This run uses the IHP SG13G2 PDK with a modified .lib file. The gates' delay, capacitance and power values were changed, so the results differ from those of the original IHP SG13G2. The other PDK files (.lef, .gds, wire RC) are unchanged.

[src/rtl/ps2_key_decoder_if.sv]
`default_nettype none
// ============================================================================
// Module   : ps2_key_decoder_if
// Purpose  : Ready/valid key-event bundle from ps2_key_decoder to its consumer.
// Revision : 1.0
// ============================================================================
interface ps2_key_decoder_if #(
    parameter int IDX_W = 2
) ();
    logic             evt_valid;
    logic             evt_ready;
    logic [IDX_W-1:0] evt_index;
    logic             evt_is_break;

    modport master (
        output evt_valid,
        output evt_index,
        output evt_is_break,
        input  evt_ready
    );

    modport slave (
        input  evt_valid,
        input  evt_index,
        input  evt_is_break,
        output evt_ready
    );
endinterface
`default_nettype wire

[src/rtl/ps2_key_decoder.sv]
`default_nettype none
// ============================================================================
// Module   : ps2_key_decoder
// Purpose  : PS/2 set-2 make/break/E0 parser, key-table match, held/pulse
//            outputs and a ready/valid event FIFO.
//            Optional: define PS2_DEC_TYPEMATIC_EN to re-pulse held keys.
// Revision : 1.0
// ============================================================================
module ps2_key_decoder #(
    parameter int                    NUM_KEYS       = 4,
    parameter logic [NUM_KEYS*9-1:0] KEY_CODES      = {9'h076, 9'h023, 9'h01B, 9'h033},
    parameter int                    FIFO_DEPTH     = 4,
    parameter int                    TIMEOUT_CYCLES = 50_000_000
) (
    input  wire logic                CLOCK_50,
    input  wire logic                reset,
    input  wire logic [7:0]          rx_data,
    input  wire logic                rx_valid,
    output logic      [NUM_KEYS-1:0] key_pulse,
    output logic      [NUM_KEYS-1:0] key_held,
    output logic                     evt_overflow,
    output logic      [1:0]          parse_state,
    ps2_key_decoder_if.master        evt
);

    localparam int c_IDX_W = (NUM_KEYS > 1) ? $clog2(NUM_KEYS) : 1;
    localparam int c_PTR_W = $clog2(FIFO_DEPTH);
    localparam int c_TMO_W = $clog2(TIMEOUT_CYCLES + 1);
    localparam logic [c_TMO_W-1:0] c_TMO_MAX = c_TMO_W'(TIMEOUT_CYCLES - 1);

    typedef enum logic [1:0] {
        S_IDLE    = 2'd0,
        S_EXT     = 2'd1,
        S_BRK     = 2'd2,
        S_EXT_BRK = 2'd3
    } state_t;

    state_t               r_state;
    state_t               w_state_nxt;
    logic                 w_make;
    logic                 w_brk;
    logic                 w_ext;
    logic [c_TMO_W-1:0]   r_tmo_cnt;
    logic                 w_tmo_hit;

    logic                 w_hit;
    logic [c_IDX_W-1:0]   w_hit_idx;
    logic [NUM_KEYS-1:0]  w_hit_oh;
    logic                 w_is_held;
    logic                 w_do_press;
    logic                 w_do_release;

    logic [NUM_KEYS-1:0]  r_pulse;
    logic [NUM_KEYS-1:0]  r_held;

    logic [c_IDX_W:0]     r_mem [FIFO_DEPTH];
    logic [c_PTR_W:0]     r_wr_ptr;
    logic [c_PTR_W:0]     r_rd_ptr;
    logic                 r_overflow;
    logic                 w_empty;
    logic                 w_full;
    logic                 w_push;
    logic                 w_pop;
    logic                 w_push_ok;

    // ---------------- parser ----------------
    always_ff @(posedge CLOCK_50 or negedge reset) begin
        if (!reset) begin
            r_state <= S_IDLE;
        end else begin
            r_state <= w_state_nxt;
        end
    end

    always_comb begin
        w_state_nxt = r_state;
        w_make      = 1'b0;
        w_brk       = 1'b0;
        w_ext       = 1'b0;
        if (rx_valid) begin
            case (r_state)
                S_IDLE: begin
                    if (rx_data == 8'hE0)      w_state_nxt = S_EXT;
                    else if (rx_data == 8'hF0) w_state_nxt = S_BRK;
                    else                       w_make      = 1'b1;
                end
                S_EXT: begin
                    w_ext = 1'b1;
                    if (rx_data == 8'hF0) begin
                        w_state_nxt = S_EXT_BRK;
                    end else if (rx_data != 8'hE0) begin
                        w_make      = 1'b1;
                        w_state_nxt = S_IDLE;
                    end
                end
                S_BRK: begin
                    w_brk       = 1'b1;
                    w_state_nxt = S_IDLE;
                end
                S_EXT_BRK: begin
                    w_brk       = 1'b1;
                    w_ext       = 1'b1;
                    w_state_nxt = S_IDLE;
                end
                default: w_state_nxt = S_IDLE;
            endcase
        end else if (w_tmo_hit) begin
            w_state_nxt = S_IDLE;
        end
    end

    // Abandons a stalled prefix; any received byte restarts the count.
    assign w_tmo_hit = (r_state != S_IDLE) && (r_tmo_cnt == c_TMO_MAX);

    always_ff @(posedge CLOCK_50 or negedge reset) begin
        if (!reset) begin
            r_tmo_cnt <= '0;
        end else if (rx_valid || (r_state == S_IDLE) || w_tmo_hit) begin
            r_tmo_cnt <= '0;
        end else begin
            r_tmo_cnt <= r_tmo_cnt + 1'b1;
        end
    end

    // ---------------- key table match (lowest index wins) ----------------
    always_comb begin
        w_hit     = 1'b0;
        w_hit_idx = '0;
        w_hit_oh  = '0;
        for (int i = NUM_KEYS - 1; i >= 0; i--) begin
            if (KEY_CODES[9*i +: 9] == {w_ext, rx_data}) begin
                w_hit       = 1'b1;
                w_hit_idx   = c_IDX_W'(i);
                w_hit_oh    = '0;
                w_hit_oh[i] = 1'b1;
            end
        end
    end

    assign w_is_held = |(r_held & w_hit_oh);
`ifdef PS2_DEC_TYPEMATIC_EN
    assign w_do_press = w_make && w_hit;
`else
    assign w_do_press = w_make && w_hit && !w_is_held;
`endif
    assign w_do_release = w_brk && w_hit && w_is_held;

    always_ff @(posedge CLOCK_50 or negedge reset) begin
        if (!reset) begin
            r_pulse <= '0;
            r_held  <= '0;
        end else begin
            r_pulse <= w_do_press ? w_hit_oh : '0;
            r_held  <= (r_held | (w_do_press ? w_hit_oh : '0))
                     & ~(w_do_release ? w_hit_oh : '0);
        end
    end

    // ---------------- event FIFO ----------------
    assign w_empty   = (r_wr_ptr == r_rd_ptr);
    assign w_full    = (r_wr_ptr[c_PTR_W] != r_rd_ptr[c_PTR_W]) &&
                       (r_wr_ptr[c_PTR_W-1:0] == r_rd_ptr[c_PTR_W-1:0]);
    assign w_push    = w_do_press || w_do_release;
    assign w_pop     = !w_empty && evt.evt_ready;
    assign w_push_ok = w_push && (!w_full || w_pop);

    always_ff @(posedge CLOCK_50 or negedge reset) begin
        if (!reset) begin
            for (int i = 0; i < FIFO_DEPTH; i++) r_mem[i] <= '0;
            r_wr_ptr   <= '0;
            r_rd_ptr   <= '0;
            r_overflow <= 1'b0;
        end else begin
            if (w_push_ok) begin
                r_mem[r_wr_ptr[c_PTR_W-1:0]] <= {w_do_release, w_hit_idx};
                r_wr_ptr <= r_wr_ptr + 1'b1;
            end
            if (w_pop) begin
                r_rd_ptr <= r_rd_ptr + 1'b1;
            end
            if (w_push && !w_push_ok) begin
                r_overflow <= 1'b1;
            end
        end
    end

    assign evt.evt_valid                       = !w_empty;
    assign {evt.evt_is_break, evt.evt_index}   = r_mem[r_rd_ptr[c_PTR_W-1:0]];
    assign key_pulse                           = r_pulse;
    assign key_held                            = r_held;
    assign evt_overflow                        = r_overflow;
    assign parse_state                         = r_state;

endmodule
`default_nettype wire

[src/flat_wrapper.sv]
// flat-port wrapper written by rule: the top's interface ports become plain ports
module ps2_key_decoder_flat 
#(
    parameter int                    NUM_KEYS       = 4,
    parameter logic [NUM_KEYS*9-1:0] KEY_CODES      = {9'h076, 9'h023, 9'h01B, 9'h033},
    parameter int                    FIFO_DEPTH     = 4,
    parameter int                    TIMEOUT_CYCLES = 50_000_000
)
  (CLOCK_50, reset, rx_data, rx_valid, key_pulse, key_held, evt_overflow, parse_state, evt_evt_valid, evt_evt_index, evt_evt_is_break, evt_evt_ready);
  ps2_key_decoder_if #(.IDX_W(2)) evt_i ();
  input  wire logic CLOCK_50;
  input  wire logic reset;
  input  wire logic [7:0] rx_data;
  input  wire logic rx_valid;
  output logic      [NUM_KEYS-1:0] key_pulse;
  output logic      [NUM_KEYS-1:0] key_held;
  output logic evt_overflow;
  output logic      [1:0] parse_state;
  output wire logic [$bits(evt_i.evt_valid)-1:0] evt_evt_valid;
  output wire logic [$bits(evt_i.evt_index)-1:0] evt_evt_index;
  output wire logic [$bits(evt_i.evt_is_break)-1:0] evt_evt_is_break;
  input wire logic [$bits(evt_i.evt_ready)-1:0] evt_evt_ready;
  assign evt_evt_valid = evt_i.evt_valid;
  assign evt_evt_index = evt_i.evt_index;
  assign evt_evt_is_break = evt_i.evt_is_break;
  assign evt_i.evt_ready = evt_evt_ready;
  ps2_key_decoder #(.NUM_KEYS(NUM_KEYS), .KEY_CODES(KEY_CODES), .FIFO_DEPTH(FIFO_DEPTH), .TIMEOUT_CYCLES(TIMEOUT_CYCLES)) u_core (.CLOCK_50(CLOCK_50), .reset(reset), .rx_data(rx_data), .rx_valid(rx_valid), .key_pulse(key_pulse), .key_held(key_held), .evt_overflow(evt_overflow), .parse_state(parse_state), .evt(evt_i));
endmodule
[config.mk]
export PLATFORM = ihp-sg13g2
export DESIGN_NAME = ps2_key_decoder_flat
export DESIGN_NICKNAME = d
export VERILOG_FILES = /design/src/rtl/ps2_key_decoder_if.sv /design/src/rtl/ps2_key_decoder.sv /design/src/flat_wrapper.sv
export SDC_FILE = /design/constraint.sdc
export NUM_CORES = 1
export LEC_CHECK = 0
export ABC_AREA = 1
export BUFFER_PORTS_ARGS = -buffer_cell sg13g2_buf_4
export CAP_MARGIN = 10
export CORE_UTILIZATION = 40
export CTS_BUF_LIST = sg13g2_buf_4
export CTS_CLUSTER_SIZE = 6
export DETAILED_ROUTE_END_ITERATION = 12
export GPL_TIMING_DRIVEN = 0
export LIB_FILES = /design/modified/sg13g2_stdcell_typ_1p20V_25C.lib
export SYNTH_ARGS = -nofsm -noshare
export SYNTH_HDL_FRONTEND = slang
export SYNTH_SLANG_ARGS = --single-unit
[constraint.sdc]
create_clock -name CLOCK_50 -period 3.95 [get_ports CLOCK_50]
set_input_delay 0.395 -clock CLOCK_50 [delete_from_list [all_inputs] [get_ports CLOCK_50]]
set_output_delay 0.395 -clock CLOCK_50 [all_outputs]
set_load 0.05 [all_outputs]
[ihp-sg13g2_excerpts/config.mk]
# Some lines of ihp-sg13g2/config.mk
# A value set with ?= is a default, which the design's own settings replace.
export DONT_USE_CELLS += \
sg13g2_lgcp_1 \
sg13g2_sighold \
sg13g2_slgcp_1 \
sg13g2_dfrbp_2
export IO_PLACER_V ?= Metal2
export IO_PLACER_H ?= Metal3
export CORE_MARGIN ?= 17.5
export PLACE_DENSITY ?= 0.65
export MIN_ROUTING_LAYER    ?= Metal2
export MAX_ROUTING_LAYER    ?= Metal5
[ihp-sg13g2_excerpts/tech.lef]
# Some lines of ihp-sg13g2/lef/sg13g2_tech.lef
LAYER Metal1
  TYPE ROUTING ;
  DIRECTION HORIZONTAL ;
  PITCH 0.42 ;
  WIDTH 0.16 ;
END Metal1
LAYER Metal2
  TYPE ROUTING ;
  DIRECTION VERTICAL ;
  PITCH 0.48 ;
  WIDTH 0.20 ;
END Metal2
LAYER Metal3
  TYPE ROUTING ;
  DIRECTION HORIZONTAL ;
  PITCH 0.42 ;
  WIDTH 0.20 ;
END Metal3
LAYER Metal4
  TYPE ROUTING ;
  DIRECTION VERTICAL ;
  PITCH 0.48 ;
  WIDTH 0.20 ;
END Metal4
LAYER Metal5
  TYPE ROUTING ;
  DIRECTION HORIZONTAL ;
  PITCH 0.42 ;
  WIDTH 0.20 ;
END Metal5
# Some lines of ihp-sg13g2/lef/sg13g2_stdcell.lef
SITE CoreSite
  CLASS CORE ;
  SIZE 0.48 BY 3.78 ;
END CoreSite
[ihp-sg13g2_excerpts/setRC.tcl]
# Some lines of ihp-sg13g2/setRC.tcl
# kohm/um and pF/um, for estimates until the routed wires are extracted.
set_layer_rc -layer Metal2 -resistance 2.53519E-03 -capacitance 1.69121E-04
set_layer_rc -layer Metal3 -resistance 1.54329E-03 -capacitance 1.82832E-04
set_layer_rc -layer Metal4 -resistance 6.31424E-04 -capacitance 1.66454E-04
set_layer_rc -layer Metal5 -resistance 6.84051E-04 -capacitance 8.57431E-05
set_wire_rc -signal -resistance 2.07259E-03 -capacitance 1.73072E-04
set_wire_rc -clock -resistance 2.48603E-03 -capacitance 1.44812E-04
[ihp-sg13g2_excerpts/modified/cells.lib]
/* modified .lib: these are not the original PDK's values */
/* An excerpt, not the whole library; the values are the modified ones that the flow read. Cells:
   for some kinds of gate, the type with the most instances after synthesis (run 1). It also covers
   part of the worst setup path after layout (run 1). Some of that path's arcs have their delay
   table, with only the index points near the path's slews and loads. Where several tables fit an
   arc's edges, the slowest sets its delay; tables that set no delay on this path are left out. The
   other tables are samples, cut to their first index points. Everything else is left out. */
/* /design/modified/sg13g2_stdcell_typ_1p20V_25C.lib (modified) */
library (sg13g2_stdcell_typ_1p20V_25C) {
  delay_model : table_lookup;
  capacitive_load_unit (1,pf);
  leakage_power_unit : "1pW";
  time_unit : "1ns";
  voltage_unit : "1V";
  nom_voltage : 1.2;
  power_lut_template (POWER_7x7ds1) {
    variable_1 : input_transition_time;
    variable_2 : total_output_net_capacitance;
  }
  lu_table_template (TIMING_DELAY_7x7ds1) {
    variable_1 : input_net_transition;
    variable_2 : total_output_net_capacitance;
  }
  power_lut_template (passive_POWER_7x1ds1) {
    variable_1 : input_transition_time;
  }
  cell (sg13g2_a21oi_1) {
    area : 9.072;
    cell_leakage_power : 50.3699;
    pin (Y) {
      direction : "output";
      function : "!((A1*A2)+B1)";
      max_capacitance : 0.3;
      timing () {
        related_pin : "A1";
        timing_sense : negative_unate;
        timing_type : combinational;
        cell_rise (TIMING_DELAY_7x7ds1) {
          index_1 ("0.0186, 0.0966");
          index_2 ("0.001, 0.0234");
          values ( \
            "0.032368, 0.123305", \
            "0.050127, 0.145702" \
          );
        }
      }
    }
    pin (A1) {
      direction : "input";
      capacitance : 0.00437018;
      rise_capacitance : 0.00432958;
      fall_capacitance : 0.00441078;
    }
    pin (A2) {
      direction : "input";
      capacitance : 0.00442176;
      rise_capacitance : 0.00448894;
      fall_capacitance : 0.00435458;
    }
    pin (B1) {
      direction : "input";
      capacitance : 0.00417352;
      rise_capacitance : 0.00427576;
      fall_capacitance : 0.0040713;
    }
  }
  cell (sg13g2_buf_1) {
    area : 7.2576;
    cell_leakage_power : 55.1585;
    pin (X) {
      direction : "output";
      function : "A";
      max_capacitance : 0.3;
      timing () {
        related_pin : "A";
        timing_sense : positive_unate;
        timing_type : combinational;
        cell_rise (TIMING_DELAY_7x7ds1) {
          index_1 ("0.0186, 0.0966, 0.174");
          index_2 ("0.001, 0.0234, 0.039, 0.0648");
          values ( \
            "0.0422458, 0.0980178, 0.135057, 0.196196", \
            "0.0705282, 0.126844, 0.163944, 0.224986", \
            "0.0882198, 0.145162, 0.182192, 0.243337" \
          );
        }
      }
    }
    pin (A) {
      direction : "input";
      capacitance : 0.00224076;
      rise_capacitance : 0.0022698;
      fall_capacitance : 0.00221171;
    }
  }
  cell (sg13g2_dfrbpq_1) {
    area : 48.9888;
    cell_leakage_power : 398.202;
    pin (Q) {
      direction : "output";
      function : "IQ";
      max_capacitance : 0.3;
      timing () {
        related_pin : "CLK";
        timing_sense : non_unate;
        timing_type : rising_edge;
        cell_rise (TIMING_DELAY_7x7ds1) {
          index_1 ("0.0186, 0.0966, 0.174");
          index_2 ("0.001, 0.0234");
          values ( \
            "0.107855, 0.152874", \
            "0.133779, 0.179194", \
            "0.151491, 0.196822" \
          );
        }
      }
    }
    pin (CLK) {
      direction : "input";
      capacitance : 0.00332362;
      rise_capacitance : 0.00356322;
      fall_capacitance : 0.00304408;
      internal_power () {
        rise_power (passive_POWER_7x1ds1) {
          index_1 ("0.0186, 0.0966");
          values ( \
            "0.0176749, 0.0170568" \
          );
        }
      }
    }
    pin (D) {
      direction : "input";
      capacitance : 0.00170354;
      rise_capacitance : 0.00169144;
      fall_capacitance : 0.00171566;
    }
    pin (RESET_B) {
      direction : "input";
      capacitance : 0.00610399;
      rise_capacitance : 0.00611591;
      fall_capacitance : 0.00609406;
    }
    ff (IQ,IQN) {
      clear : "RESET_B'";
      clocked_on : "CLK";
      next_state : "D";
    }
  }
  cell (sg13g2_inv_1) {
    area : 5.4432;
    cell_leakage_power : 43.4722;
    pin (Y) {
      direction : "output";
      function : "!(A)";
      max_capacitance : 0.3;
      internal_power () {
        related_pin : "A";
        rise_power (POWER_7x7ds1) {
          index_1 ("0.0186, 0.0966, 0.174");
          index_2 ("0.001, 0.0234");
          values ( \
            "0.00189796, 0.00244066", \
            "0.0018974, 0.00213856", \
            "0.00212675, 0.00206894" \
          );
        }
      }
    }
    pin (A) {
      direction : "input";
      capacitance : 0.00309685;
      rise_capacitance : 0.00315274;
      fall_capacitance : 0.00304097;
    }
  }
  cell (sg13g2_inv_2) {
    area : 7.2576;
    pin (Y) {
      direction : "output";
      function : "!(A)";
      max_capacitance : 0.6;
      timing () {
        related_pin : "A";
        timing_sense : negative_unate;
        timing_type : combinational;
        cell_rise (TIMING_DELAY_7x7ds1) {
          index_1 ("0.0966, 0.174");
          index_2 ("0.001, 0.0468");
          values ( \
            "0.0340001, 0.127983", \
            "0.0417398, 0.161706" \
          );
        }
      }
    }
    pin (A) {
      direction : "input";
      capacitance : 0.00612887;
      rise_capacitance : 0.00623851;
      fall_capacitance : 0.00601922;
    }
  }
  cell (sg13g2_mux2_1) {
    area : 18.144;
    cell_leakage_power : 214.315;
    pin (X) {
      direction : "output";
      function : "(!S*A0)+(S*A1)";
      max_capacitance : 0.3;
      timing () {
        related_pin : "A0";
        timing_sense : positive_unate;
        timing_type : combinational;
        cell_rise (TIMING_DELAY_7x7ds1) {
          index_1 ("0.0186, 0.0966, 0.174");
          index_2 ("0.001, 0.0234");
          values ( \
            "0.06221, 0.117818", \
            "0.0901744, 0.146045", \
            "0.109204, 0.165778" \
          );
        }
      }
    }
    pin (A0) {
      direction : "input";
      capacitance : 0.00400399;
      rise_capacitance : 0.00406513;
      fall_capacitance : 0.00394284;
    }
    pin (A1) {
      direction : "input";
      capacitance : 0.00415384;
      rise_capacitance : 0.00421474;
      fall_capacitance : 0.00409294;
    }
    pin (S) {
      direction : "input";
      capacitance : 0.00727245;
      rise_capacitance : 0.00733909;
      fall_capacitance : 0.0072058;
    }
  }
  cell (sg13g2_nand2_1) {
    area : 7.2576;
    cell_leakage_power : 59.3093;
    pin (Y) {
      direction : "output";
      function : "!(A*B)";
      max_capacitance : 0.3;
      internal_power () {
        related_pin : "B";
        rise_power (POWER_7x7ds1) {
          index_1 ("0.0186, 0.0966, 0.174");
          index_2 ("0.001, 0.0234");
          values ( \
            "0.00320331, 0.00344559", \
            "0.00295279, 0.00322205", \
            "0.00314384, 0.00312078" \
          );
        }
      }
    }
    pin (A) {
      direction : "input";
      capacitance : 0.00300137;
      rise_capacitance : 0.00304475;
      fall_capacitance : 0.00295799;
    }
    pin (B) {
      direction : "input";
      capacitance : 0.00309724;
      rise_capacitance : 0.00321987;
      fall_capacitance : 0.00297461;
    }
  }
  cell (sg13g2_nand3_1) {
    area : 9.072;
    pin (Y) {
      direction : "output";
      function : "!(A*B*C)";
      max_capacitance : 0.3;
      timing () {
        related_pin : "B";
        timing_sense : negative_unate;
        timing_type : combinational;
        cell_fall (TIMING_DELAY_7x7ds1) {
          index_1 ("0.0186, 0.0966");
          index_2 ("0.001, 0.0234, 0.039");
          values ( \
            "0.0485165, 0.171665, 0.256296", \
            "0.0721638, 0.202989, 0.288047" \
          );
        }
      }
    }
    pin (A) {
      direction : "input";
      capacitance : 0.00299496;
      rise_capacitance : 0.00303237;
      fall_capacitance : 0.00295755;
    }
    pin (B) {
      direction : "input";
      capacitance : 0.00312987;
      rise_capacitance : 0.00323951;
      fall_capacitance : 0.00302023;
    }
    pin (C) {
      direction : "input";
      capacitance : 0.00309834;
      rise_capacitance : 0.00322426;
      fall_capacitance : 0.00297241;
    }
  }
  cell (sg13g2_nor2_1) {
    area : 7.2576;
    cell_leakage_power : 68.8265;
    pin (Y) {
      direction : "output";
      function : "!(A+B)";
      max_capacitance : 0.3;
      timing () {
        related_pin : "B";
        timing_sense : negative_unate;
        timing_type : combinational;
        cell_fall (TIMING_DELAY_7x7ds1) {
          index_1 ("0.0186, 0.0966, 0.174, 0.3294");
          index_2 ("0.001, 0.0234, 0.039");
          values ( \
            "0.0287397, 0.0966002, 0.141756", \
            "0.0565874, 0.156913, 0.20592", \
            "0.0714521, 0.201946, 0.259626", \
            "0.0902187, 0.269282, 0.343621" \
          );
        }
      }
    }
    pin (A) {
      direction : "input";
      capacitance : 0.00346638;
      rise_capacitance : 0.00343389;
      fall_capacitance : 0.00349887;
    }
    pin (B) {
      direction : "input";
      capacitance : 0.00332773;
      rise_capacitance : 0.00341176;
      fall_capacitance : 0.00324369;
    }
  }
  cell (sg13g2_o21ai_1) {
    area : 9.072;
    cell_leakage_power : 107.644;
    pin (Y) {
      direction : "output";
      function : "!((A1+A2)*B1)";
      max_capacitance : 0.3;
      timing () {
        related_pin : "B1";
        timing_sense : negative_unate;
        timing_type : combinational;
        when : "(!A1 * A2)";
        cell_rise (TIMING_DELAY_7x7ds1) {
          index_1 ("0.0186, 0.0966, 0.174");
          index_2 ("0.001, 0.0234");
          values ( \
            "0.0259492, 0.102824", \
            "0.0494921, 0.145783", \
            "0.0618872, 0.181616" \
          );
        }
      }
    }
    pin (A1) {
      direction : "input";
      capacitance : 0.00370871;
      rise_capacitance : 0.0038106;
      fall_capacitance : 0.00360681;
    }
    pin (A2) {
      direction : "input";
      capacitance : 0.00367466;
      rise_capacitance : 0.00388029;
      fall_capacitance : 0.00346903;
    }
    pin (B1) {
      direction : "input";
      capacitance : 0.00353059;
      rise_capacitance : 0.00362958;
      fall_capacitance : 0.0034316;
    }
  }
  cell (sg13g2_xnor2_1) {
    area : 14.5152;
    cell_leakage_power : 124.651;
    pin (Y) {
      direction : "output";
      function : "!(A^B)";
      max_capacitance : 0.3;
      timing () {
        related_pin : "A";
        timing_sense : non_unate;
        timing_type : combinational;
        cell_rise (TIMING_DELAY_7x7ds1) {
          index_1 ("0.0186, 0.0966, 0.174");
          index_2 ("0.001, 0.0234");
          values ( \
            "0.0473246, 0.162181", \
            "0.0712859, 0.190167", \
            "0.0861711, 0.214339" \
          );
        }
      }
    }
    pin (A) {
      direction : "input";
      capacitance : 0.0053407;
      rise_capacitance : 0.00537223;
      fall_capacitance : 0.00530917;
    }
    pin (B) {
      direction : "input";
      capacitance : 0.00483389;
      rise_capacitance : 0.00485413;
      fall_capacitance : 0.00481366;
    }
  }
}
(results with the modified .lib)
# Cells and area after synthesis (run 1), for the excerpt's cell types
[synth_cells_by_type]
columns = ["cell_type", "n", "total_area_um2"]
rows = [
  ["inv_1", 70, 381.0],
  ["dfrbpq_1", 55, 2694.4],
  ["nand2_1", 41, 297.6],
  ["nand3_1", 40, 362.9],
  ["nor2_1", 21, 152.4],
  ["o21ai_1", 18, 163.3],
  ["xnor2_1", 9, 130.6],
  ["mux2_1", 8, 145.2],
  ["a21oi_1", 8, 72.6],
  ["inv_2", 6, 43.5],
  ["buf_1", 4, 29.0],
  ["types not in the excerpt (9)", 54, 542.4],
  ["all cells", 334, 5014.9],
]

# Cell delays on the worst setup path of the routed design (run 1)
# Loads are pin plus wire capacitance. Wire resistance can move a delay away from a plain table lookup.
[layout_path_start]
path_type = "register -> register"
launch_clk_at_ns = 0.1921
[layout_path_arcs]
columns = ["cell_type", "arc", "edges", "wire_delay_in_ns", "input_slew_ns", "fanout", "load_cap_pF", "arc_delay_ns"]
rows = [
  ["dfrbpq_1", "CLK -> Q", "rise -> rise", 0.0000, 0.0435, 3, 0.0121, 0.1384],
  ["nand3_1", "B -> Y", "rise -> fall", 0.0002, 0.0400, 3, 0.0163, 0.1406],
  ["inv_2", "A -> Y", "fall -> rise", 0.0001, 0.1401, 3, 0.0122, 0.0649],
  ["nand4_1", "A -> Y", "rise -> fall", 0.0000, 0.0513, 4, 0.0172, 0.1819],
  ["nor2_1", "B -> Y", "fall -> rise", 0.0002, 0.1971, 3, 0.0122, 0.2081],
  ["inv_1", "A -> Y", "rise -> fall", 0.0001, 0.1838, 3, 0.0137, 0.1113],
  ["nor4_1", "B -> Y", "fall -> rise", 0.0002, 0.0829, 1, 0.0105, 0.3208],
  ["nor2_1", "B -> Y", "rise -> fall", 0.0002, 0.3032, 2, 0.0064, 0.1280],
  ["nand2_1", "A -> Y", "fall -> rise", 0.0000, 0.0941, 2, 0.0100, 0.0702],
  ["buf_1", "A -> X", "rise -> rise", 0.0000, 0.0562, 3, 0.0207, 0.1049],
  ["buf_1", "A -> X", "rise -> rise", 0.0003, 0.0782, 8, 0.0456, 0.1725],
  ["nor2_1", "B -> Y", "rise -> fall", 0.0006, 0.1620, 1, 0.0044, 0.0881],
  ["o21ai_1", "B1 -> Y", "fall -> rise", 0.0000, 0.0980, 1, 0.0046, 0.0651],
  ["inv_1", "A -> Y", "rise -> fall", 0.0000, 0.0797, 1, 0.0034, 0.0437],
]
[layout_capture]
t_arrival_ns = 2.0326
required_time_ns = 4.0672
slack_ns = 2.0346

(results with the modified .lib)
==> results of run 1 <==
-- path summary, 6_finish.rpt --
kind | end | slack [ns] | cells after the start
worst min-delay path | u_core.evt_overflow$_DFFE_PN0P_ | 0.21 | 1
min in group asynchronous | u_core.r_tmo_cnt[9]$_DFF_PN0_ | 0.49 | 2
worst min register to register | u_core.evt_overflow$_DFFE_PN0P_ | 0.21 | 1
max in group asynchronous | u_core.r_mem[0]$_DFFE_PN0P_ | 3.00 | 4
worst max-delay path | u_core.r_tmo_cnt[12]$_DFF_PN0_ | 2.03 | 13
worst max register to register | u_core.r_tmo_cnt[12]$_DFF_PN0_ | 2.03 | 13
-- sequential cells by signal, indices dropped and copies added, names as in the netlist --
register,count
u_core.r_tmo_cnt,26
u_core.r_mem,12
u_core.key_held,4
u_core.key_pulse,4
u_core.r_rd_ptr,3
u_core.r_wr_ptr,3
u_core.parse_state,2
u_core.evt_overflow,1
-- kinds of logic (layout without fill, tap and decap cells) --
| group | after synthesis | count (layout) | share of synthesized area (%) |
|---|---|---|---|
| xor+xnor | 9 | 9 | 2.60 |
| buf+inv | 80 | 129 | 9.05 |
| mux | 8 | 8 | 2.89 |
| compound gates | 33 | 33 | 6.36 |
| simple gates | 149 | 149 | 25.4 |
| flops | 55 | 55 | 53.7 |
-- power by group through the flow --
stage          Sequential [uW]  Combinational [uW]  Clock, uW
2_1_floorplan             1290                 144          0
3_3_place_gp              1290                 223          0
3_5_place_dp              1290                 238          0
4_1_cts                   1270                 238        289
5_1_grt                   1270                 258        311
6_report                  1270                 235        283
-- synthesized netlist by cell type --
cell,instances
a21oi_1,8
nand4_1,11
inv_1,70
o21ai_1,18
mux2_1,8
nor4_1,5
nor3_1,12
nand2b_1,16
nand3_1,40
xnor2_1,9
dfrbpq_1,55
buf_1,4
a22oi_1,4
nor2b_1,2
a21o_1,2
inv_2,6
nand2_1,41
nand3b_1,1
a221oi_1,1
nor2_1,21
-- metrics by stage --
step,hold WS [ns],setup slack (ns),total power (uW)
6_report,0.210,2.03,1790
2_1_floorplan,0.191,2.22,1430
3_3_place_gp,0.201,1.86,1510
4_1_cts,0.213,2.02,1800
5_1_grt,0.216,1.70,1840
3_5_place_dp,0.204,1.86,1520
-- cell type report --
type | instances | area share, %
timing repair buffer | 39 | 8.38
multi-input combinational | 199 | 33.2
clock buffer | 10 | 2.58
inverter | 76 | 7.54
sequential | 55 | 47.8
buffer | 4 | 0.515
-- critical path, stage by stage (launching register included) --
cell and delay, ns:
dfrbpq_1 0.14, nand3_1 0.14, inv_2 0.06, nand4_1 0.18, nor2_1 0.21, inv_1 0.11
nor4_1 0.32, nor2_1 0.13, nand2_1 0.07, buf_1 0.10, buf_1 0.17, nor2_1 0.09
o21ai_1 0.07, inv_1 0.04
-- metal layers --
metal,share of wire (%),routed length (um),vias up
Metal1,-,-,1216
Metal4,0.36,28,0
Metal5,0,0,-
Metal3,44,3410,18
Metal2,56,4380,973
-- cells in the final DEF (no fill, tap or decap) --
cell type  count
a21o_1         2
a21oi_1        8
a221oi_1       1
a22oi_1        4
buf_1         17
buf_4         36
dfrbpq_1      55
inv_1         70
inv_2          6
mux2_1         8
nand2_1       41
nand2b_1      16
nand3_1       40
nand3b_1       1
nand4_1       11
nor2_1        21
nor2b_1        2
nor3_1        12
nor4_1         5
o21ai_1       18
xnor2_1        9
==> impl_metrics.yaml, run 1 <==
status:
  status: "finished, final reports clean"
route:
  drt_iter0_drc: 118
  drtPass1Iterations: 4
  routed_wl_um: 7810
  viasPerCell: 5.76
  vias: 2207
  post_drt_wl_per_cell_um: 20.4
  ant_nets: 0
  drc: 0
setup_path:
  regToRegStartpoint: "u_core.r_tmo_cnt[1]$_DFF_PN0_"
  critPathLaunchType: "flop"
  startpoint: "u_core.r_tmo_cnt[1]$_DFF_PN0_"
  cp_max_fo: 8
  arrival_ns: 2.03
  worstPathRequired_ns: 4.07
  end_kind: "flop"
  crit_type: "flop to flop"
layout:
  multi_input_area_um2: 1870
  finish.utilization_pct: 46.1
  synthToLayoutAreaGrowth_pct: 12.3
  diodes: 0
  layoutNonFillerInstCount: 383
  fillers: 764
  fin_nets: 396
  drive_gt1_share_pct: 11.0
  layout.area.seq_um2: 2690
  fin_area_um2: 5630
clock_tree:
  cts_tree: "done"
  path_clk_slew_ns: 0.05
  cts_made_buffers: 9
  cts_root_buf: "buf_4"
  clockBufferDepth: 2
  htreeDepth: 3
  postCtsSetupRepairBufs: 0
  cts_resized: 0
  cts_sinks: 55
  clock_latency_ns: 0.19
  cts_hold_buf: 0
global_route:
  grt_first_pass_wirelength_um: 13700
  grt_max_degree: 9
  grt_use_metal3_pct: 8.52
  grtUsagemetal2_pct: 13.7
  grt_util_all_layers_pct: 5.39
  grtUsagemetal4_pct: 0
  grt_overflow: 0
  antenna_found_initial: 0
  grt_pass1_vias: 2329
  globalRoute.busiestLayer: "Metal2"
synthesis:
  synth_fp_nets: 346
  synth_seq_area_share_pct: 53.7
  synth_top_area_share_pct: 53.7
  yosys_register_bits: 55
  syn-mean-instance-area_um2: 15.0
  ys_types: 20
  yosysTopAreaCell: "dfrbpq_1"
  netlist_instances: 334
  synth_area_leaders: "dfrbpq_1 54%, inv_1 7.6%, nand3_1 7.2%"
  synth_area_um2: 5020
  yosysWarnings: 1
power_and_ir_drop:
  ir_drop_v: 0.00654
  combPwrFrac_pct: 13.2
  power_leakage_uw: 0.307
  clkPwrFrac_pct: 15.8
  p_sw_uw: 267
  swShare_pct: 14.9
  seq_power_share_pct: 71.0
  p_int_uw: 1520
  p_per_area_nw_per_um2: 318
sta:
  slew_headroom_pct: 86.7
  finalMaxSlewViolations: 0
  fanout_violations: 0
  setup-violations-final: 0
  worstMarginPinSlew_ns: 0.334
  finalClockSkew_ns: 0.00482
  clock.fmax_mhz: 522
  hold_violations: 0
  rsz0062_at_grt: "false"
  post-route-period-util_pct: 48.5
  fin_tns_setup_ns: 0
  min_period_ns: 1.92
hold_path:
  min_from: "u_core.evt_overflow$_DFFE_PN0P_"
  hp-class: "flop to flop"
placement:
  globalplace.congestion: 0.507
  dpl.hpwl_um: 6140
  dpl_cell_area_um2: 5490
  port_buffers: 26
  post-place-cells: 373
die:
  row_count: 29
  die_h_um: 147
  io_pins: 27
  die-area_um2: 21600
  die_w_um: 147
  start_util_pct: 41.1
  tap_cells: 0
  core_um2: 12200
job:
  maxCapViolations: 0
Note: power is estimated with default switching activity, not from simulation.
==> run 2, diff against run 1 <==
==> constraint.sdc (replaced) <==
create_clock -name CLOCK_50 -period 2 [get_ports CLOCK_50]
set_input_delay 0.2 -clock CLOCK_50 [delete_from_list [all_inputs] [get_ports CLOCK_50]]
set_output_delay 0.2 -clock CLOCK_50 [all_outputs]
set_load 0.05 [all_outputs]
(results with the modified .lib)
==> impl_metrics.yaml, run 2 (synthesis gave the netlist of run 1 again) <==
die:
  die_w_um: 147
  tap_cells: 0
  die-area_um2: 21600
  core_um2: 12200
  start_util_pct: 41.1
  io_pins: 27
  row_count: 29
  die_h_um: 147
setup_path:
  critPathLaunchType: "flop"
  arrival_ns: 1.90
  end_kind: "flop"
  crit_type: "flop to flop"
  worstPathRequired_ns: 2.11
  cp_max_fo: 4
route:
  drtPass1Iterations: 4
  routed_wl_um: 7910
  viasPerCell: 5.69
  drt_iter0_drc: 109
  drc: 0
  vias: 2224
  ant_nets: 0
  post_drt_wl_per_cell_um: 20.2
placement:
  post-place-cells: 373
  globalplace.congestion: 0.507
  port_buffers: 26
  dpl_cell_area_um2: 5490
  place_worst_setup_slack_ns: 0.0859
  dpl.hpwl_um: 6140
layout:
  largest_reg_flops: 26
  top_register: "u_core.r_tmo_cnt"
  fin_nets: 404
  fin_area_um2: 5730
  finish.utilization_pct: 46.9
  synthToLayoutAreaGrowth_pct: 14.2
  layoutNonFillerInstCount: 391
  mostFrequentLayoutCells: "70 x inv_1, 55 x dfrbpq_1, 41 x nand2_1"
  drive_gt1_share_pct: 12.3
  reg.largest.list: "u_core.r_tmo_cnt: 26 flops, u_core.r_mem: 12 flops"
  diodes: 0
  layout_commonest_cell: "inv_1"
clock_tree:
  htreeDepth: 3
  cts_tree: "done"
  cts_root_buf: "buf_4"
  cts_sinks: 55
  clockBufferDepth: 2
  path_clk_slew_ns: 0.04
  cts_made_buffers: 9
  clock_latency_ns: 0.20
power_and_ir_drop:
  ir_drop_v: 0.0129
  p_int_uw: 3010
  swShare_pct: 14.9
  power_leakage_uw: 0.302
  clkPwrFrac_pct: 15.8
  combPwrFrac_pct: 13.2
  p_per_area_nw_per_um2: 617
  p_sw_uw: 527
  seq_power_share_pct: 71.0
sta:
  clock.fmax_mhz: 560
  worst_slack_ns: 0.214
  min_period_ns: 1.79
  rsz0062_at_grt: "false"
  setup-violations-final: 0
  worstMarginPinSlew_ns: 0.334
  slew_headroom_pct: 86.7
  finalClockSkew_ns: 0.00512
  fanout_violations: 0
  hold_violations: 0
  fin_tns_setup_ns: 0
  post-route-period-util_pct: 89.3
  finalMaxSlewViolations: 0
global_route:
  grt_max_degree: 9
  grt_overflow: 0
  grt_util_all_layers_pct: 5.39
  grt_first_pass_wirelength_um: 13700
  grt_pass1_vias: 2329
  antenna_found_initial: 0
hold_path:
  hp-class: "input port to flop"
status:
  status: "finished, final reports clean"
job:
  maxCapViolations: 0
## run 2: cell type report
cell class                      instances  area (um2)
Clock buffer                           10         145
Multi-Input combinational cell        199        1880
Buffer                                  4        29.0
Inverter                               76         425
Timing Repair Buffer                   47         553
Fill cell                             761        6480
Sequential cell                        55        2690
## run 2: power groups by stage
stage	Sequential [uW]	Clock (uW)	Combinational [uW]
finish	2510	559	465
global route	2510	615	510
CTS	2510	571	470
detailed placement	2540	0	470
global placement	2540	0	441
floorplan	2550	0	284
## run 2: metrics by stage
| stage | hold WS [ns] | total power, uW |
|---|---|---|
| 2_1_floorplan | 0.191 | 2830 |
| 3_3_place_gp | 0.201 | 2980 |
| 3_5_place_dp | 0.204 | 3010 |
| 4_1_cts | 0.161 | 3550 |
| 5_1_grt | 0.159 | 3630 |
| 6_report | 0.170 | 3530 |
## run 2: worst max-delay path, cell delays in order, from the launching register on
cell and delay [ns]:
dfrbpq_1 0.14, nand3_1 0.14, inv_2 0.07, nand4_1 0.10, buf_4 0.09, inv_1 0.04
nand4_1 0.08, buf_2 0.09, inv_2 0.04, nand4_1 0.16, inv_2 0.06, nand4_1 0.15
inv_1 0.11, nand4_1 0.17, inv_2 0.09, nand3_1 0.09, nand2_1 0.05, a21oi_1 0.04
## run 2: what timing repair did
| action | 4_1_cts | 5_1_grt |
|---|---|---|
| setup endpoints to repair | 0 | 26 |
| hold buffers | 0 | 0 |
| setup buffers | 0 | 8 |
| gates resized for setup | 0 | 2 |
## run 2: metal layers
layer   global-route usage [%]  routed length, um  vias to the layer above
Metal3                    8.52               3460                       14
Metal5                       0                  0                        -
Metal1                       -                  -                     1231
Metal2                    13.7               4410                      979
Metal4                       0                 48                        0
## run 2: final timing paths
kind / from / to / slack, ns / depth (start not counted)
max in group asynchronous: reset / u_core.r_mem[0]$_DFFE_PN0P_ / 1.24 / 4
worst min register to register: u_core.evt_overflow$_DFFE_PN0P_ / u_core.evt_overflow$_DFFE_PN0P_ / 0.21 / 1
worst min-delay path: rx_data[4] / u_core.key_pulse[0]$_DFF_PN0_ / 0.17 / 3
worst max register to register: u_core.r_tmo_cnt[1]$_DFF_PN0_ / u_core.r_tmo_cnt[25]$_DFF_PN0_ / 0.21 / 17
worst max-delay path: u_core.r_tmo_cnt[1]$_DFF_PN0_ / u_core.r_tmo_cnt[25]$_DFF_PN0_ / 0.21 / 17
min in group asynchronous: reset / u_core.r_tmo_cnt[20]$_DFF_PN0_ / 0.29 / 2
